File: src/rtl/mlp_pkg.sv
// Shared types and helper arithmetic for the perceptron trainer.
package mlp_pkg;

  typedef enum logic [2:0] {
    S_IDLE,
    S_FWD_HID,
    S_FWD_OUT,
    S_ERR,
    S_UPD,
    S_DONE
  } state_e;

  localparam int N_IN_DEF     = 4;
  localparam int N_HID_DEF    = 2;
  localparam int X_W_DEF      = 4;
  localparam int W_W_DEF      = 8;
  localparam int H_W_DEF      = 10;
  localparam int ACC_W_DEF    = 24;
  localparam int LR_SHIFT_DEF = 4;

  // Wide signed working type for saturation helpers; every datapath width
  // used here stays well below 64 bits.
  typedef logic signed [63:0] wide_t;

  // Address map: hidden weights w[j][i] first (j-major), then output weights v[j].
  function automatic int nw_of(input int n_in, input int n_hid);
    return n_hid * n_in + n_hid;
  endfunction

  function automatic int vbase_of(input int n_in, input int n_hid);
    return n_hid * n_in;
  endfunction

  // Power-on weight values: w[j][i] = i+1, v[j] = j+1.
  function automatic int def_w(input int i);
    return i + 1;
  endfunction

  function automatic int def_v(input int j);
    return j + 1;
  endfunction

  // Clamp a value to the signed range of the given width.
  function automatic wide_t sat_signed(input wide_t a, input int width);
    wide_t hi;
    wide_t lo;
    hi = (wide_t'(1) <<< (width - 1)) - wide_t'(1);
    lo = -hi - wide_t'(1);
    if (a > hi) return hi;
    if (a < lo) return lo;
    return a;
  endfunction

  // ReLU followed by clamping to the unsigned range of the given width.
  function automatic wide_t relu_sat(input wide_t a, input int width);
    wide_t hi;
    hi = (wide_t'(1) <<< width) - wide_t'(1);
    if (a < wide_t'(0)) return wide_t'(0);
    if (a > hi) return hi;
    return a;
  endfunction

endpackage

File: src/rtl/mlp_trainer_if.sv
// Host-facing bus of the perceptron trainer: pass control, data and weight port.
interface mlp_trainer_if
  import mlp_pkg::*;
#(
  parameter int N_IN  = N_IN_DEF,
  parameter int N_HID = N_HID_DEF,
  parameter int X_W   = X_W_DEF,
  parameter int W_W   = W_W_DEF,
  parameter int ACC_W = ACC_W_DEF,
  parameter int AW    = $clog2(N_HID * N_IN + N_HID)
);
  logic                    start_i;
  logic                    train_i;
  logic [N_IN*X_W-1:0]     x_i;
  logic [ACC_W-1:0]        target_i;
  logic                    w_wr_en_i;
  logic [AW-1:0]           w_addr_i;
  logic [W_W-1:0]          w_wr_data_i;
  logic [W_W-1:0]          w_rd_data_o;
  logic                    busy_o;
  logic                    done_o;
  logic [ACC_W-1:0]        y_o;
  logic [ACC_W-1:0]        err_o;

  modport slave (
    input  start_i, train_i, x_i, target_i, w_wr_en_i, w_addr_i, w_wr_data_i,
    output w_rd_data_o, busy_o, done_o, y_o, err_o
  );

  modport master (
    output start_i, train_i, x_i, target_i, w_wr_en_i, w_addr_i, w_wr_data_i,
    input  w_rd_data_o, busy_o, done_o, y_o, err_o
  );
endinterface

File: src/rtl/mlp_mac.sv
// Time-shared signed multiply-accumulate. sum_o is the running sum including
// the current product, so callers can capture a finished dot product in the
// same cycle its last term is presented.
module mlp_mac #(
  parameter int A_W   = 25,
  parameter int B_W   = 11,
  parameter int ACC_W = 24
) (
  input  logic                      clk_i,
  input  logic                      rst_i,
  input  logic                      clr_i,
  input  logic                      en_i,
  input  logic signed [A_W-1:0]     a_i,
  input  logic signed [B_W-1:0]     b_i,
  output logic signed [A_W+B_W-1:0] prod_o,
  output logic signed [ACC_W-1:0]   sum_o
);
  localparam int P_W = A_W + B_W;

  logic signed [ACC_W-1:0] acc_q, acc_d;

  // Full-precision product, running sum and accumulator update.
  always_comb begin
    prod_o = P_W'(a_i) * P_W'(b_i);
    sum_o  = (clr_i ? '0 : acc_q) + ACC_W'(prod_o);
    acc_d  = en_i ? sum_o : acc_q;
  end

  // Accumulator register.
  always_ff @(posedge clk_i) begin
    if (rst_i) acc_q <= '0;
    else       acc_q <= acc_d;
  end
endmodule

File: src/rtl/mlp_trainer.sv
// Single-hidden-layer ReLU perceptron with one shared MAC, host weight port
// and saturating output-layer training.
module mlp_trainer
  import mlp_pkg::*;
#(
  parameter int N_IN     = N_IN_DEF,
  parameter int N_HID    = N_HID_DEF,
  parameter int X_W      = X_W_DEF,
  parameter int W_W      = W_W_DEF,
  parameter int H_W      = H_W_DEF,
  parameter int ACC_W    = ACC_W_DEF,
  parameter int LR_SHIFT = LR_SHIFT_DEF
) (
  input logic          clk_i,
  input logic          rst_i,
  mlp_trainer_if.slave bus
);
  localparam int NW     = nw_of(N_IN, N_HID);
  localparam int V_BASE = vbase_of(N_IN, N_HID);
  localparam int AW     = $clog2(NW);
  localparam int IW     = (N_IN > 1) ? $clog2(N_IN) : 1;
  localparam int JW     = (N_HID > 1) ? $clog2(N_HID) : 1;
  // MAC operand A carries x, h or err; operand B carries a weight or h.
  localparam int A_W    = ACC_W + 1;
  localparam int B_W    = (W_W > H_W + 1) ? W_W : H_W + 1;
  localparam int P_W    = A_W + B_W;

  state_e                  state_q, state_d;
  logic [IW-1:0]           i_q, i_d;
  logic [JW-1:0]           j_q, j_d;
  logic [N_IN*X_W-1:0]     x_q, x_d;
  logic signed [ACC_W-1:0] target_q, target_d;
  logic                    train_q, train_d;
  logic signed [ACC_W-1:0] y_q, y_d;
  logic signed [ACC_W-1:0] err_q, err_d;
  logic signed [W_W-1:0]   rd_q, rd_d;
  logic [H_W-1:0]          h_q   [N_HID];
  logic [H_W-1:0]          h_d   [N_HID];
  logic signed [W_W-1:0]   wgt_q [NW];
  logic signed [W_W-1:0]   wgt_d [NW];
  logic signed [W_W-1:0]   wgt_def [NW];
  logic [X_W-1:0]          x_arr [N_IN];

  logic                    addr_ok;
  logic [AW-1:0]           hid_idx;
  logic [AW-1:0]           out_idx;
  logic signed [ACC_W-1:0] err_calc;
  wide_t                   upd_w;

  logic                    mac_clr, mac_en;
  logic signed [A_W-1:0]   mac_a;
  logic signed [B_W-1:0]   mac_b;
  logic signed [P_W-1:0]   mac_prod;
  logic signed [ACC_W-1:0] mac_sum;

  for (genvar gi = 0; gi < NW; gi++) begin : g_def
    assign wgt_def[gi] = (gi < V_BASE) ? W_W'(def_w(gi % N_IN)) : W_W'(def_v(gi - V_BASE));
  end

  for (genvar gi = 0; gi < N_IN; gi++) begin : g_x
    assign x_arr[gi] = x_q[gi*X_W +: X_W];
  end

  assign addr_ok = {1'b0, bus.w_addr_i} < (AW+1)'(NW);
  assign hid_idx = AW'(int'(j_q) * N_IN + int'(i_q));
  assign out_idx = AW'(V_BASE + int'(j_q));

  assign bus.busy_o      = (state_q != S_IDLE);
  assign bus.done_o      = (state_q == S_DONE);
  assign bus.y_o         = y_q;
  assign bus.err_o       = err_q;
  assign bus.w_rd_data_o = rd_q;

  mlp_mac #(.A_W(A_W), .B_W(B_W), .ACC_W(ACC_W)) u_mac (
    .clk_i  (clk_i),
    .rst_i  (rst_i),
    .clr_i  (mac_clr),
    .en_i   (mac_en),
    .a_i    (mac_a),
    .b_i    (mac_b),
    .prod_o (mac_prod),
    .sum_o  (mac_sum)
  );

  // Route the operands for the current phase into the shared MAC.
  always_comb begin
    mac_a   = '0;
    mac_b   = '0;
    mac_clr = 1'b0;
    mac_en  = 1'b0;
    case (state_q)
      S_FWD_HID: begin
        mac_a   = A_W'(x_arr[i_q]);
        mac_b   = B_W'(wgt_q[hid_idx]);
        mac_en  = 1'b1;
        mac_clr = (i_q == '0);
      end
      S_FWD_OUT: begin
        mac_a   = A_W'(h_q[j_q]);
        mac_b   = B_W'(wgt_q[out_idx]);
        mac_en  = 1'b1;
        mac_clr = (j_q == '0);
      end
      S_UPD: begin
        mac_a = A_W'(err_q);
        mac_b = B_W'(h_q[j_q]);
      end
      default: ;
    endcase
  end

  // Sequencer, host port and result/weight next-state logic.
  always_comb begin
    state_d  = state_q;
    i_d      = i_q;
    j_d      = j_q;
    x_d      = x_q;
    target_d = target_q;
    train_d  = train_q;
    y_d      = y_q;
    err_d    = err_q;
    h_d      = h_q;
    wgt_d    = wgt_q;
    rd_d     = addr_ok ? wgt_q[bus.w_addr_i] : '0;
    // Difference is formed one bit wider than ACC_W, then clamped.
    err_calc = ACC_W'(sat_signed(wide_t'(target_q) - wide_t'(y_q), ACC_W));
    // Exact err*h product, arithmetic shift, then clamp to the weight range.
    upd_w    = sat_signed(wide_t'(wgt_q[out_idx]) + (wide_t'(mac_prod) >>> LR_SHIFT), W_W);

    case (state_q)
      S_IDLE: begin
        if (bus.w_wr_en_i && addr_ok) wgt_d[bus.w_addr_i] = bus.w_wr_data_i;
        if (bus.start_i) begin
          x_d      = bus.x_i;
          target_d = bus.target_i;
          train_d  = bus.train_i;
          i_d      = '0;
          j_d      = '0;
          state_d  = S_FWD_HID;
        end
      end
      S_FWD_HID: begin
        if (i_q == IW'(N_IN - 1)) begin
          h_d[j_q] = H_W'(relu_sat(wide_t'(mac_sum), H_W));
          i_d      = '0;
          if (j_q == JW'(N_HID - 1)) begin
            j_d     = '0;
            state_d = S_FWD_OUT;
          end else begin
            j_d = j_q + 1'b1;
          end
        end else begin
          i_d = i_q + 1'b1;
        end
      end
      S_FWD_OUT: begin
        if (j_q == JW'(N_HID - 1)) begin
          y_d     = mac_sum;
          j_d     = '0;
          state_d = S_ERR;
        end else begin
          j_d = j_q + 1'b1;
        end
      end
      S_ERR: begin
        err_d   = err_calc;
        state_d = (train_q && (err_calc != '0)) ? S_UPD : S_DONE;
      end
      S_UPD: begin
        wgt_d[out_idx] = W_W'(upd_w);
        if (j_q == JW'(N_HID - 1)) begin
          j_d     = '0;
          state_d = S_DONE;
        end else begin
          j_d = j_q + 1'b1;
        end
      end
      S_DONE: state_d = S_IDLE;
      default: state_d = S_IDLE;
    endcase
  end

  // State, captured pass inputs, results and weight array registers.
  always_ff @(posedge clk_i) begin
    if (rst_i) begin
      state_q  <= S_IDLE;
      i_q      <= '0;
      j_q      <= '0;
      x_q      <= '0;
      target_q <= '0;
      train_q  <= 1'b0;
      y_q      <= '0;
      err_q    <= '0;
      rd_q     <= '0;
      h_q      <= '{default: '0};
      wgt_q    <= wgt_def;
    end else begin
      state_q  <= state_d;
      i_q      <= i_d;
      j_q      <= j_d;
      x_q      <= x_d;
      target_q <= target_d;
      train_q  <= train_d;
      y_q      <= y_d;
      err_q    <= err_d;
      rd_q     <= rd_d;
      h_q      <= h_d;
      wgt_q    <= wgt_d;
    end
  end
endmodule

File: src/flat_wrapper.sv
// flat-port wrapper written by rule: the top's interface ports become plain ports
module mlp_trainer_flat import mlp_pkg::*;
#(
  parameter int N_IN     = N_IN_DEF,
  parameter int N_HID    = N_HID_DEF,
  parameter int X_W      = X_W_DEF,
  parameter int W_W      = W_W_DEF,
  parameter int H_W      = H_W_DEF,
  parameter int ACC_W    = ACC_W_DEF,
  parameter int LR_SHIFT = LR_SHIFT_DEF
)
  (clk_i, rst_i, bus_start_i, bus_train_i, bus_x_i, bus_target_i, bus_w_wr_en_i, bus_w_addr_i, bus_w_wr_data_i, bus_w_rd_data_o, bus_busy_o, bus_done_o, bus_y_o, bus_err_o);
  mlp_trainer_if #(.N_IN(N_IN), .N_HID(N_HID), .X_W(X_W), .W_W(W_W), .ACC_W(ACC_W)) bus_i ();
  input logic clk_i;
  input logic rst_i;
  input wire logic [$bits(bus_i.start_i)-1:0] bus_start_i;
  input wire logic [$bits(bus_i.train_i)-1:0] bus_train_i;
  input wire logic [$bits(bus_i.x_i)-1:0] bus_x_i;
  input wire logic [$bits(bus_i.target_i)-1:0] bus_target_i;
  input wire logic [$bits(bus_i.w_wr_en_i)-1:0] bus_w_wr_en_i;
  input wire logic [$bits(bus_i.w_addr_i)-1:0] bus_w_addr_i;
  input wire logic [$bits(bus_i.w_wr_data_i)-1:0] bus_w_wr_data_i;
  output wire logic [$bits(bus_i.w_rd_data_o)-1:0] bus_w_rd_data_o;
  output wire logic [$bits(bus_i.busy_o)-1:0] bus_busy_o;
  output wire logic [$bits(bus_i.done_o)-1:0] bus_done_o;
  output wire logic [$bits(bus_i.y_o)-1:0] bus_y_o;
  output wire logic [$bits(bus_i.err_o)-1:0] bus_err_o;
  assign bus_i.start_i = bus_start_i;
  assign bus_i.train_i = bus_train_i;
  assign bus_i.x_i = bus_x_i;
  assign bus_i.target_i = bus_target_i;
  assign bus_i.w_wr_en_i = bus_w_wr_en_i;
  assign bus_i.w_addr_i = bus_w_addr_i;
  assign bus_i.w_wr_data_i = bus_w_wr_data_i;
  assign bus_w_rd_data_o = bus_i.w_rd_data_o;
  assign bus_busy_o = bus_i.busy_o;
  assign bus_done_o = bus_i.done_o;
  assign bus_y_o = bus_i.y_o;
  assign bus_err_o = bus_i.err_o;
  mlp_trainer #(.N_IN(N_IN), .N_HID(N_HID), .X_W(X_W), .W_W(W_W), .H_W(H_W), .ACC_W(ACC_W), .LR_SHIFT(LR_SHIFT)) u_core (.clk_i(clk_i), .rst_i(rst_i), .bus(bus_i));
endmodule
File: config.mk
export PLATFORM = ihp-sg13g2
export DESIGN_NAME = mlp_trainer_flat
export DESIGN_NICKNAME = d
export VERILOG_FILES = /design/src/rtl/mlp_pkg.sv /design/src/rtl/mlp_trainer_if.sv /design/src/rtl/mlp_mac.sv /design/src/rtl/mlp_trainer.sv /design/src/flat_wrapper.sv
export SDC_FILE = /design/constraint.sdc
export NUM_CORES = 1
export LEC_CHECK = 0
export ABC_CLOCK_PERIOD_IN_PS = 17300
export BUFFER_PORTS_ARGS = -buffer_cell sg13g2_buf_2
export CAP_MARGIN = 20
export CELL_PAD_IN_SITES_DETAIL_PLACEMENT = 0
export CELL_PAD_IN_SITES_GLOBAL_PLACEMENT = 2
export CORE_ASPECT_RATIO = 1.5
export CORE_MARGIN = 22
export CORE_UTILIZATION = 40
export CTS_BUF_LIST = sg13g2_buf_16
export DETAILED_ROUTE_END_ITERATION = 6
export PLACE_DENSITY_LB_ADDON = 0.1
export SYNTH_ARGS = -nofsm -noshare
export SYNTH_HDL_FRONTEND = slang
export SYNTH_SLANG_ARGS = --single-unit
File: constraint.sdc
create_clock -name clk_i -period 17.3 [get_ports clk_i]
set_input_delay 1.73 -clock clk_i [delete_from_list [all_inputs] [get_ports clk_i]]
set_output_delay 1.73 -clock clk_i [all_outputs]
set_load 0.03 [all_outputs]
==> key figures, run 1 <==
Layout
  – Post-layout net count: 5020
  – Filler cells: 9765
  – Synth-to-layout area growth: 0.2450%
  – Commonest non-fill, non-tap cell in the layout: nand2_1
  – Most frequent cells in the layout: nand2_1, a21oi_1, nor2_1
  – Util after Layout: 40.41%
  – Final Non-Filler Cells: ~5000
  – Fraction of layout cells with a size suffix above 1: 4.169%

Synthesis
  – Synth warnings: 1
  – Mapped Cells: about 5000
  – Post-synthesis mux area share: 3.758%
  – Largest family of logic cells by synthesized area: simple AND/OR/NAND/NOR gates
  – Xor-xnor portion of the synthesized cell area: between 10% and 20%
  – Area share of and/or/nand/nor cells after synthesis: 31.82%
  – Register area share after synthesis: 19.02%
  – #FFs+latches synth: around 230
  – Post-synthesis cell area: 58480 um^2
  – Mapped Avg Cell Area: about 12 um^2
  – Netlist cell types: 42
  – Compound-cell area share of the yosys netlist: 21.76%

Timing
  – Rel. slew slack: about 64%
  – Slew Limit Fails: 0
  – Tcrit/Tclk final: 49.10%
  – Final worst path period need: 8.494 ns
  – Max-fanout violation count: 0
  – Final Hold Viols: 0
  – Clk_skew: ~0.012 ns
  – Total negative slack: 0 ns
  – Final setup vio count: 0
  – Worst-margin pin slew: 0.9122 ns
  – RSZ-0062 raised after global routing: false
  – Fmax: ~0.12 GHz

Global route
  – Total track usage: about 13%
  – Vias in the first global route: 32119
  – Global route overflow: 0
  – Largest net degree at the start of global routing: 9
  – First-pass GRT wire length: about 260000 um
  – Initial antenna violation count: 1

Critical path
  – CP max-delay cell: nand3_1
  – CP Class: register to register
  – Crit. End Element: register
  – CP max FO: 8
  – Arrival @ worst endpoint: about 8.6 ns
  – WP data required: 17.44 ns
  – Crit-path max cell delay: just over 0.7 ns
  – Type of origin of the critical path: register
  – Top cell by count, worst path: nand4_1

Power
  – Gate power share: around 8.0%
  – Share of power burned in registers: a little over half
  – Sw power: ~260 uW
  – Internal power: 1.105 mW
  – Peak supply drop: 1.270 mV
  – Leakage power: ~5500 nW
  – Clock Power Share: 39.4%
  – Power per Cell Area: 23.40 nW/um^2
  – Sw frac: 19.05%

Routing
  – Starting DRT DRC Count: 2661
  – Via count: around 35000
  – Post-route DRC violation count: 0
  – Routed WL per cell: about 36 um
  – Drt first pass iters: 5
  – Post-DRT Antenna Nets: 0
  – Vias per cell: roughly 7
  – Final wirelength: 181100 um

Flow run
  – Max_cap viols: 0

Floorplan
  – Well Taps: 0
  – Die width: approximately 360 um
  – Core area: 145100 um^2
  – Total die area: 182500 um^2
  – Row count: about 120
  – Die Ht: between 500 and 600 um
  – Initial Util: 40.31%
  – Ports: 115

Place
  – Placer congestion estimate: 0.5468
  – HPWL Detailed: 153600 um
  – Placed insts: 4923
  – PortBufs: roughly 110

Clocking
  – CTS resizes: 0
  – Worst-case clock buffer depth: 3
  – Worst-skew pair later-pin latency: 0.28 ns
  – CTS tree: built
  – CTS buffer count: 38
  – CTS Sinks: 227
  – H-tree depth: 3
  – Clk pin slew, worst setup/hold paths: around 0.030 ns
  – Root Buffer: buf_16
  – # hold bufs at CTS: 0
  – Post-CTS setup buffer count: 0

Worst hold path
  – Worst hold path type: register to register

Status
  – Status: completed
-- through the flow --
step	instance area [um^2]	worst slack [ns]	power (mW)	hold WS [ns]
floorplan	60120	11.84	0.8075	0.2622
global placement	56710	8.862	0.8366	0.2727
detailed placement	56710	8.832	0.8366	0.2763
CTS	58620	8.817	1.368	0.2845
global route	58620	8.061	1.401	0.2947
finish	58620	8.806	1.372	0.2836
-- cell usage after synthesis, drive strengths merged --
cell | n | area share (%)
nor3 | 139 | 2.2
nor2b | 74 | 1.2
xor2 | 101 | 2.5
buf | 684 | 11
or4 | 17 | 0.42
nor4 | 53 | 1.2
mux4 | 19 | 1.2
or3 | 43 | 0.93
and2 | 98 | 1.5
or2 | 70 | 1.1
nand4 | 79 | 1.5
and3 | 56 | 1.2
inv | 103 | 0.97
a22oi | 113 | 2.1
and4 | 36 | 0.89
a221oi | 119 | 3.0
mux2 | 81 | 2.5
nand3 | 210 | 3.3
nor2 | 466 | 5.8
nand3b | 19 | 0.41
o21ai | 403 | 6.3
nand2 | 646 | 8.0
tiehi | 1 | 0.012
a21oi | 486 | 7.6
xnor2 | 354 | 8.8
a21o | 130 | 2.8
dfrbpq | 227 | 19
nand2b | 136 | 2.1
-- path summary, 6_finish.rpt --
check	slack (ns)	cells after the start	from	endpoint
max	8.81	35	u_core.j_q$_SDFFE_PP0P_	u_core.wgt_q[3]$_SDFFE_PP0P_
min	0.28	2	u_core.h_q[8]$_SDFFE_PP0P_	u_core.h_q[8]$_SDFFE_PP0P_
max reg2reg	8.81	35	u_core.j_q$_SDFFE_PP0P_	u_core.wgt_q[3]$_SDFFE_PP0P_
min reg2reg	0.28	2	u_core.h_q[8]$_SDFFE_PP0P_	u_core.h_q[8]$_SDFFE_PP0P_
-- power groups by stage --
stage	logic, mW	registers, mW	clock network, mW
after floorplan	0.0825	0.725	0
after global placement	0.109	0.728	0
after detailed placement	0.108	0.728	0
after CTS	0.109	0.722	0.537
after global routing	0.121	0.723	0.557
final	0.110	0.722	0.540
-- state kept, by name, indices dropped and copies added, names as in the netlist --
register and cells:
u_core.bus.err_o 24, u_core.j_q 1, u_core.state_q 3, u_core.target_q 24, u_core.wgt_q 80, u_core.bus.w_rd_data_o 8
u_core.h_q 20, u_core.u_mac.acc_q 24, u_core.train_q 1, u_core.i_q 2, u_core.x_q 16, u_core.bus.y_o 24
-- cell families (layout without fill, tap and decap cells) --
family / after synthesis / after routing
simple gates: 2142 / 2142
compound gates: 1251 / 1251
buf+inv: 787 / 563
xor+xnor: 455 / 455
flops: 227 / 227
mux: 100 / 100
other cells: 1 / 228
-- layer usage --
layer	vias up	wire, um	track usage [%]
Metal1	16812	-	-
Metal2	16384	98930	34.48
Metal3	1533	65460	16.03
Metal4	12	16670	1.615
Metal5	-	60	0
-- final cells by class --
cell class	count	area [um^2]	area share, %
Timing Repair Buffer	418	3241	5.528
Antenna cell	1	5.443	0.009285
Clock buffer	42	1905	3.250
Sequential cell	227	11120	18.97
Tie cell	227	1647	2.810
Inverter	103	564.3	0.9626
Multi-Input combinational cell	3948	40140	68.47
-- worst max-delay path, delay by kind of cell, from the launching register on --
family,cells,cell delay (ns)
AND/OR/NAND/NOR,19,4.84
AO/OA/AOI/OAI,8,1.50
XOR/XNOR,4,0.80
buffers and inverters,3,0.66
multiplexers,1,0.28
flip-flops,1,0.25
No activity file was read; power rests on OpenSTA's default activity.
==> inputs of run 2 (changes only) <==
ABC_CLOCK_PERIOD_IN_PS = 7850   (was 17300)
clock period = 7.85 ns   (was 17.3 ns; I/O delays follow)
==> key figures, run 2 (synthesized netlist as in run 1, its figures left out) <==
Global route
  – Vias in the first global route: 32788
  – Largest net degree at the start of global routing: 9
  – Total track usage: 12.53%
  – Global route overflow: 0
  – First-pass GRT wire length: 259100 um
  – Initial antenna violation count: 0

Floorplan
  – Core area: 145100 um^2
  – Ports: 115
  – Die Ht: between 500 and 600 um
  – Well Taps: 0
  – Row count: 123
  – Total die area: 182500 um^2
  – Initial Util: 40.31%
  – Die width: 356.2 um

Clocking
  – CTS Sinks: 227
  – H-tree depth: 3
  – CTS buffer count: 38
  – Root Buffer: buf_16
  – Worst-case clock buffer depth: 3
  – CTS tree: built
  – # hold bufs at CTS: 0
  – Worst-skew pair later-pin latency: 0.27 ns
  – Clk pin slew, worst setup/hold paths: 0.03 ns

Routing
  – Post-route DRC violation count: 0
  – Drt first pass iters: 5
  – Final wirelength: around 180000 um
  – Via count: between 30000 and 40000
  – Metal2 WL: 97710 um
  – Vias per cell: 6.913
  – Starting DRT DRC Count: 2949
  – Post-DRT Antenna Nets: 0
  – Metal4 WL: 17990 um
  – Routed WL per cell: 35.32 um
  – Metal3 WL post-DR: roughly 66000 um

Critical path
  – WP data required: roughly 8.0 ns
  – Reg2reg path depth: 36
  – Type of origin of the critical path: register
  – Crit-path max cell delay: 0.40 ns
  – Crit. End Element: register
  – Top cell by count, worst path: a221oi_1
  – R2R setup slack: 0.61 ns
  – CP max-delay cell: xor2_1
  – Arrival @ worst endpoint: 7.38 ns
  – CP max FO: 8
  – CP Class: register to register

Flow run
  – Max_cap viols: 0

Timing
  – Max-fanout violation count: 0
  – Fmax: 0.1381 GHz
  – Total negative slack: 0 ns
  – Final setup vio count: 0
  – Tcrit/Tclk final: 92.24%
  – Rel. slew slack: 71.06%
  – Slew Limit Fails: 0
  – Final worst path period need: 7.241 ns
  – Clk_skew: about 0.0085 ns
  – Final Hold Viols: 0
  – Worst-margin pin slew: 0.7256 ns
  – RSZ-0062 raised after global routing: false

Status
  – Status: completed

Place
  – Placer congestion estimate: ~0.57
  – HPWL Detailed: between 150000 and 200000 um
  – PortBufs: between 100 and 150

Layout
  – Post-layout net count: 5195
  – Fraction of layout cells with a size suffix above 1: 5.058%
  – Commonest non-fill, non-tap cell in the layout: nand2_1
  – Max FFs per register: 80
  – Footprint of the multi-input gates: around 40000 um^2
  – Top reg by flops: u_core.wgt_q
  – Reg area: 11120 um^2
  – Filler cells: approximately 9700
  – Synth-to-layout area growth: 2.892%
  – Most frequent cells in the layout: nand2_1, a21oi_1, nor2_1
  – Antenna Diode Count: 0

Power
  – Tot Pwr: 3.009 mW
  – Leakage power: 5447 nW
  – Peak supply drop: 2.580 mV
  – Power per Cell Area: about 50 nW/um^2

Worst hold path
  – Worst hold stages: 2
  – Worst hold path type: register to register
[run 2: worst max-delay path, delay by kind of cell (launching register included)]
kind	cells	cell delay [ns]
buffers and inverters	5	0.76
xor gates and xnor gates	4	1.00
AOI/OAI and AO/OA	11	2.01
DFF	1	0.18
and+or+nand+nor	16	3.11
[run 2: area by class of cell]
type,count,area share (%)
Sequential cell,227,18.48
Multi-Input combinational cell,3948,66.77
Tie cell,227,2.738
Inverter,103,0.9378
Timing Repair Buffer,593,7.910
Clock buffer,42,3.166
[run 2: where the power goes]
part / internal [mW] / switching, mW
clock: 0.778 / 0.391
combinational: 0.0807 / 0.163
sequential: 1.58 / 0.0109
total: 2.44 / 0.565
[run 2: path summary, 6_finish.rpt]
path / endpoint / startpoint
setup reg to reg: u_core.wgt_q[3]$_SDFFE_PP0P_ / u_core.state_q[0]$_SDFFE_PP0P_
hold / removal: u_core.h_q[17]$_SDFFE_PP0P_ / u_core.h_q[17]$_SDFFE_PP0P_
hold reg to reg: u_core.h_q[17]$_SDFFE_PP0P_ / u_core.h_q[17]$_SDFFE_PP0P_
setup / recovery: u_core.wgt_q[3]$_SDFFE_PP0P_ / u_core.state_q[0]$_SDFFE_PP0P_
[run 2: stage by stage]
stage / hold slack, ns / setup slack [ns] / instance area (um^2) / std cells / utilization [%]
2_1_floorplan: 0.2622 / 2.395 / 60120 / 5189 / -
3_3_place_gp: 0.2746 / 0.4272 / 57800 / 5057 / 39.84
3_5_place_dp: 0.2767 / 0.3838 / 57800 / 5057 / 39.84
4_1_cts: 0.2837 / 0.3018 / 59700 / 5099 / 41.16
5_1_grt: 0.2928 / 0.004905 / 60170 / 5140 / 41.48
6_report: 0.2836 / 0.6088 / 60170 / 5140 / 41.48
[run 2: what timing repair did]
action | CTS | global route
endpoints found under the setup margin | 0 | 35
gates resized for setup | 0 | 12
setup buffers | 0 | 41
[run 2: layer usage]
metal,part of all wire (%),global-route usage [%],up-vias
Metal3,36,16.09,1586
Metal4,9.9,1.631,45
Metal2,54,34.39,16735
Metal1,-,-,17166
Metal5,0.18,0.02047,-
==> inputs of run 3 (changes only) <==
PLACE_DENSITY = 0.89   (was not set)
PLACE_DENSITY_LB_ADDON = not set   (was 0.1)
SKIP_CTS_REPAIR_TIMING = 1   (was not set)
==> key figures, run 3 (synthesized netlist as in run 1, its figures left out) <==
Layout
  – Util after Layout: 41.36%
  – Antenna Diode Count: 0
  – Synth-to-layout area growth: 2.600%
  – Most frequent cells in the layout: nand2_1, a21oi_1, nor2_1
  – Post-layout net count: 5169
  – Top reg by flops: u_core.wgt_q
  – Commonest non-fill, non-tap cell in the layout: nand2_1
  – Max FFs per register: 80
  – Fraction of layout cells with a size suffix above 1: 5.162%

Floorplan
  – Die Ht: 512.3 um
  – Well Taps: 0
  – Initial Util: 40.31%
  – Core area: ~150000 um^2
  – Ports: 115
  – Total die area: 182500 um^2
  – Die width: 356.2 um
  – Row count: 123

Timing
  – Final Hold Viols: 0
  – Worst-margin pin slew: 0.7862 ns
  – Hold slack: ~0.28 ns
  – Final setup vio count: 0
  – RSZ-0062 raised after global routing: true
  – Tcrit/Tclk final: 93.52%
  – Fmax: around 0.14 GHz
  – Rel. slew slack: 68.64%
  – Max-fanout violation count: 0
  – Final worst path period need: 7.341 ns
  – Slew Limit Fails: 0
  – Clk_skew: 0.01678 ns

Global route
  – Metal2 global-route usage: 31.78%
  – First-pass GRT wire length: between 200000 and 250000 um
  – Total track usage: 11.87%
  – Largest net degree at the start of global routing: 9
  – Global route overflow: 0
  – Initial antenna violation count: 0
  – GRT Metal3 Usage: 14.85%
  – GRT busiest layer: Metal2
  – Metal4 usage in global routing: about 2.9%
  – Vias in the first global route: 32083

Critical path
  – Crit path max-delay family: simple AND/OR/NAND/NOR gates
  – CP max FO: 8
  – Worst Path Buf+Inv: 6
  – Beginning of the worst register-to-register path: u_core.state_q[1]$_SDFFE_PP0P_
  – Type of origin of the critical path: register
  – CP max-delay cell: nand4_1
  – WP depth: 39
  – Reg2reg end: u_core.wgt_q[9]$_SDFFE_PP0P_
  – WP data required: 8.00 ns
  – CP startpoint: u_core.state_q[1]$_SDFFE_PP0P_
  – CP Class: register to register
  – R2R setup slack: 0.51 ns
  – Arrival @ worst endpoint: 7.49 ns
  – Critical Path Sink: u_core.wgt_q[9]$_SDFFE_PP0P_
  – Crit. End Element: register
  – Crit-path max cell delay: 0.35 ns
  – Reg2reg path depth: 39

Routing
  – Starting DRT DRC Count: 3155
  – Routed WL per cell: 33.82 um
  – Drt first pass iters: 5
  – Via count: 36004
  – Post-DRT Antenna Nets: 0
  – Vias per cell: approximately 7
  – Final wirelength: about 170000 um
  – Post-route DRC violation count: 0

Place
  – PortBufs: 114
  – HPWL Detailed: 145500 um
  – Placer congestion estimate: 0.5997

Status
  – Status: completed

Power
  – Share of power burned in registers: 52.9%
  – Sw frac: 18.60%
  – Sw power: 558.9 uW
  – Peak supply drop: 1.710 mV
  – Internal power: 2.440 mW
  – Leakage power: 5471 nW
  – Gate power share: 8.2%
  – Clock Power Share: 38.9%
  – Power per Cell Area: 50.08 nW/um^2

Clocking
  – Worst-case clock buffer depth: 3
  – CTS buffer count: 38
  – H-tree depth: 3
  – Worst-skew pair later-pin latency: ~0.28 ns
  – Root Buffer: buf_16
  – Clk pin slew, worst setup/hold paths: 0.02 ns
  – CTS tree: built
  – CTS Sinks: 227

Worst hold path
  – Worst hold path type: register to register

Flow run
  – Max_cap viols: 0
-- run 3: cell types whose count changed in the layout (fill, tap and decap cells not counted), sizes merged --
cell,before,now
buf,635,609
-- run 3: worst min path at each step --
stage                                      from  slack, ns  cells after the start                     endpoint
floorplan           u_core.h_q[12]$_SDFFE_PP0P_       0.26                      2  u_core.h_q[12]$_SDFFE_PP0P_
global placement    u_core.h_q[19]$_SDFFE_PP0P_       0.27                      2  u_core.h_q[19]$_SDFFE_PP0P_
detailed placement  u_core.h_q[19]$_SDFFE_PP0P_       0.28                      2  u_core.h_q[19]$_SDFFE_PP0P_
CTS                  u_core.h_q[9]$_SDFFE_PP0P_       0.29                      2   u_core.h_q[9]$_SDFFE_PP0P_
global route        u_core.h_q[19]$_SDFFE_PP0P_       0.30                      2  u_core.h_q[19]$_SDFFE_PP0P_
finish               u_core.h_q[8]$_SDFFE_PP0P_       0.28                      2   u_core.h_q[8]$_SDFFE_PP0P_
-- run 3: final cells by class --
cell class              instances  area [um^2]
repair buffers                567         4549
multi-input cells            3948        40210
flip-flops and latches        227        11120
fillers                      9626        85060
clock buffers                  42         1905
inverters                     103        564.3
tie cells                     227         1647
-- run 3: per-stage QoR --
stage | total power, mW | worst slack (ns) | instances | TNS [ns] | instance area (um^2)
detailed placement | 1.838 | 0.1543 | 5000 | 0 | 57300
floorplan | 1.779 | 2.395 | 5189 | 0 | 60120
global placement | 1.836 | 0.2316 | 5000 | 0 | 57300
finish | 3.005 | 0.5086 | 5114 | 0 | 60000
global route | 3.068 | -0.02058 | 5114 | -0.02058 | 60000
CTS | 2.994 | 0.1330 | 5042 | 0 | 59200
-- run 3: layer usage --
layer / vias to the layer above / routed length, um
Metal5: - / 244
Metal4: 47 / 22620
Metal3: 2050 / 61410
Metal2: 16813 / 88670
Metal1: 17094 / -
-- run 3: tightest hold or removal path, stage by stage, from the launching register on --
cell and delay, ns:
dfrbpq_1 0.17, nand2_1 0.04, o21ai_1 0.04
-- run 3: power groups by stage --
| stage | registers, mW | clock network (mW) | logic [mW] |
|---|---|---|---|
| after detailed placement | 1.60 | 0 | 0.234 |
| final | 1.59 | 1.17 | 0.245 |
| after CTS | 1.59 | 1.17 | 0.235 |
| after global placement | 1.60 | 0 | 0.233 |
| after global routing | 1.59 | 1.21 | 0.267 |
| after floorplan | 1.60 | 0 | 0.181 |
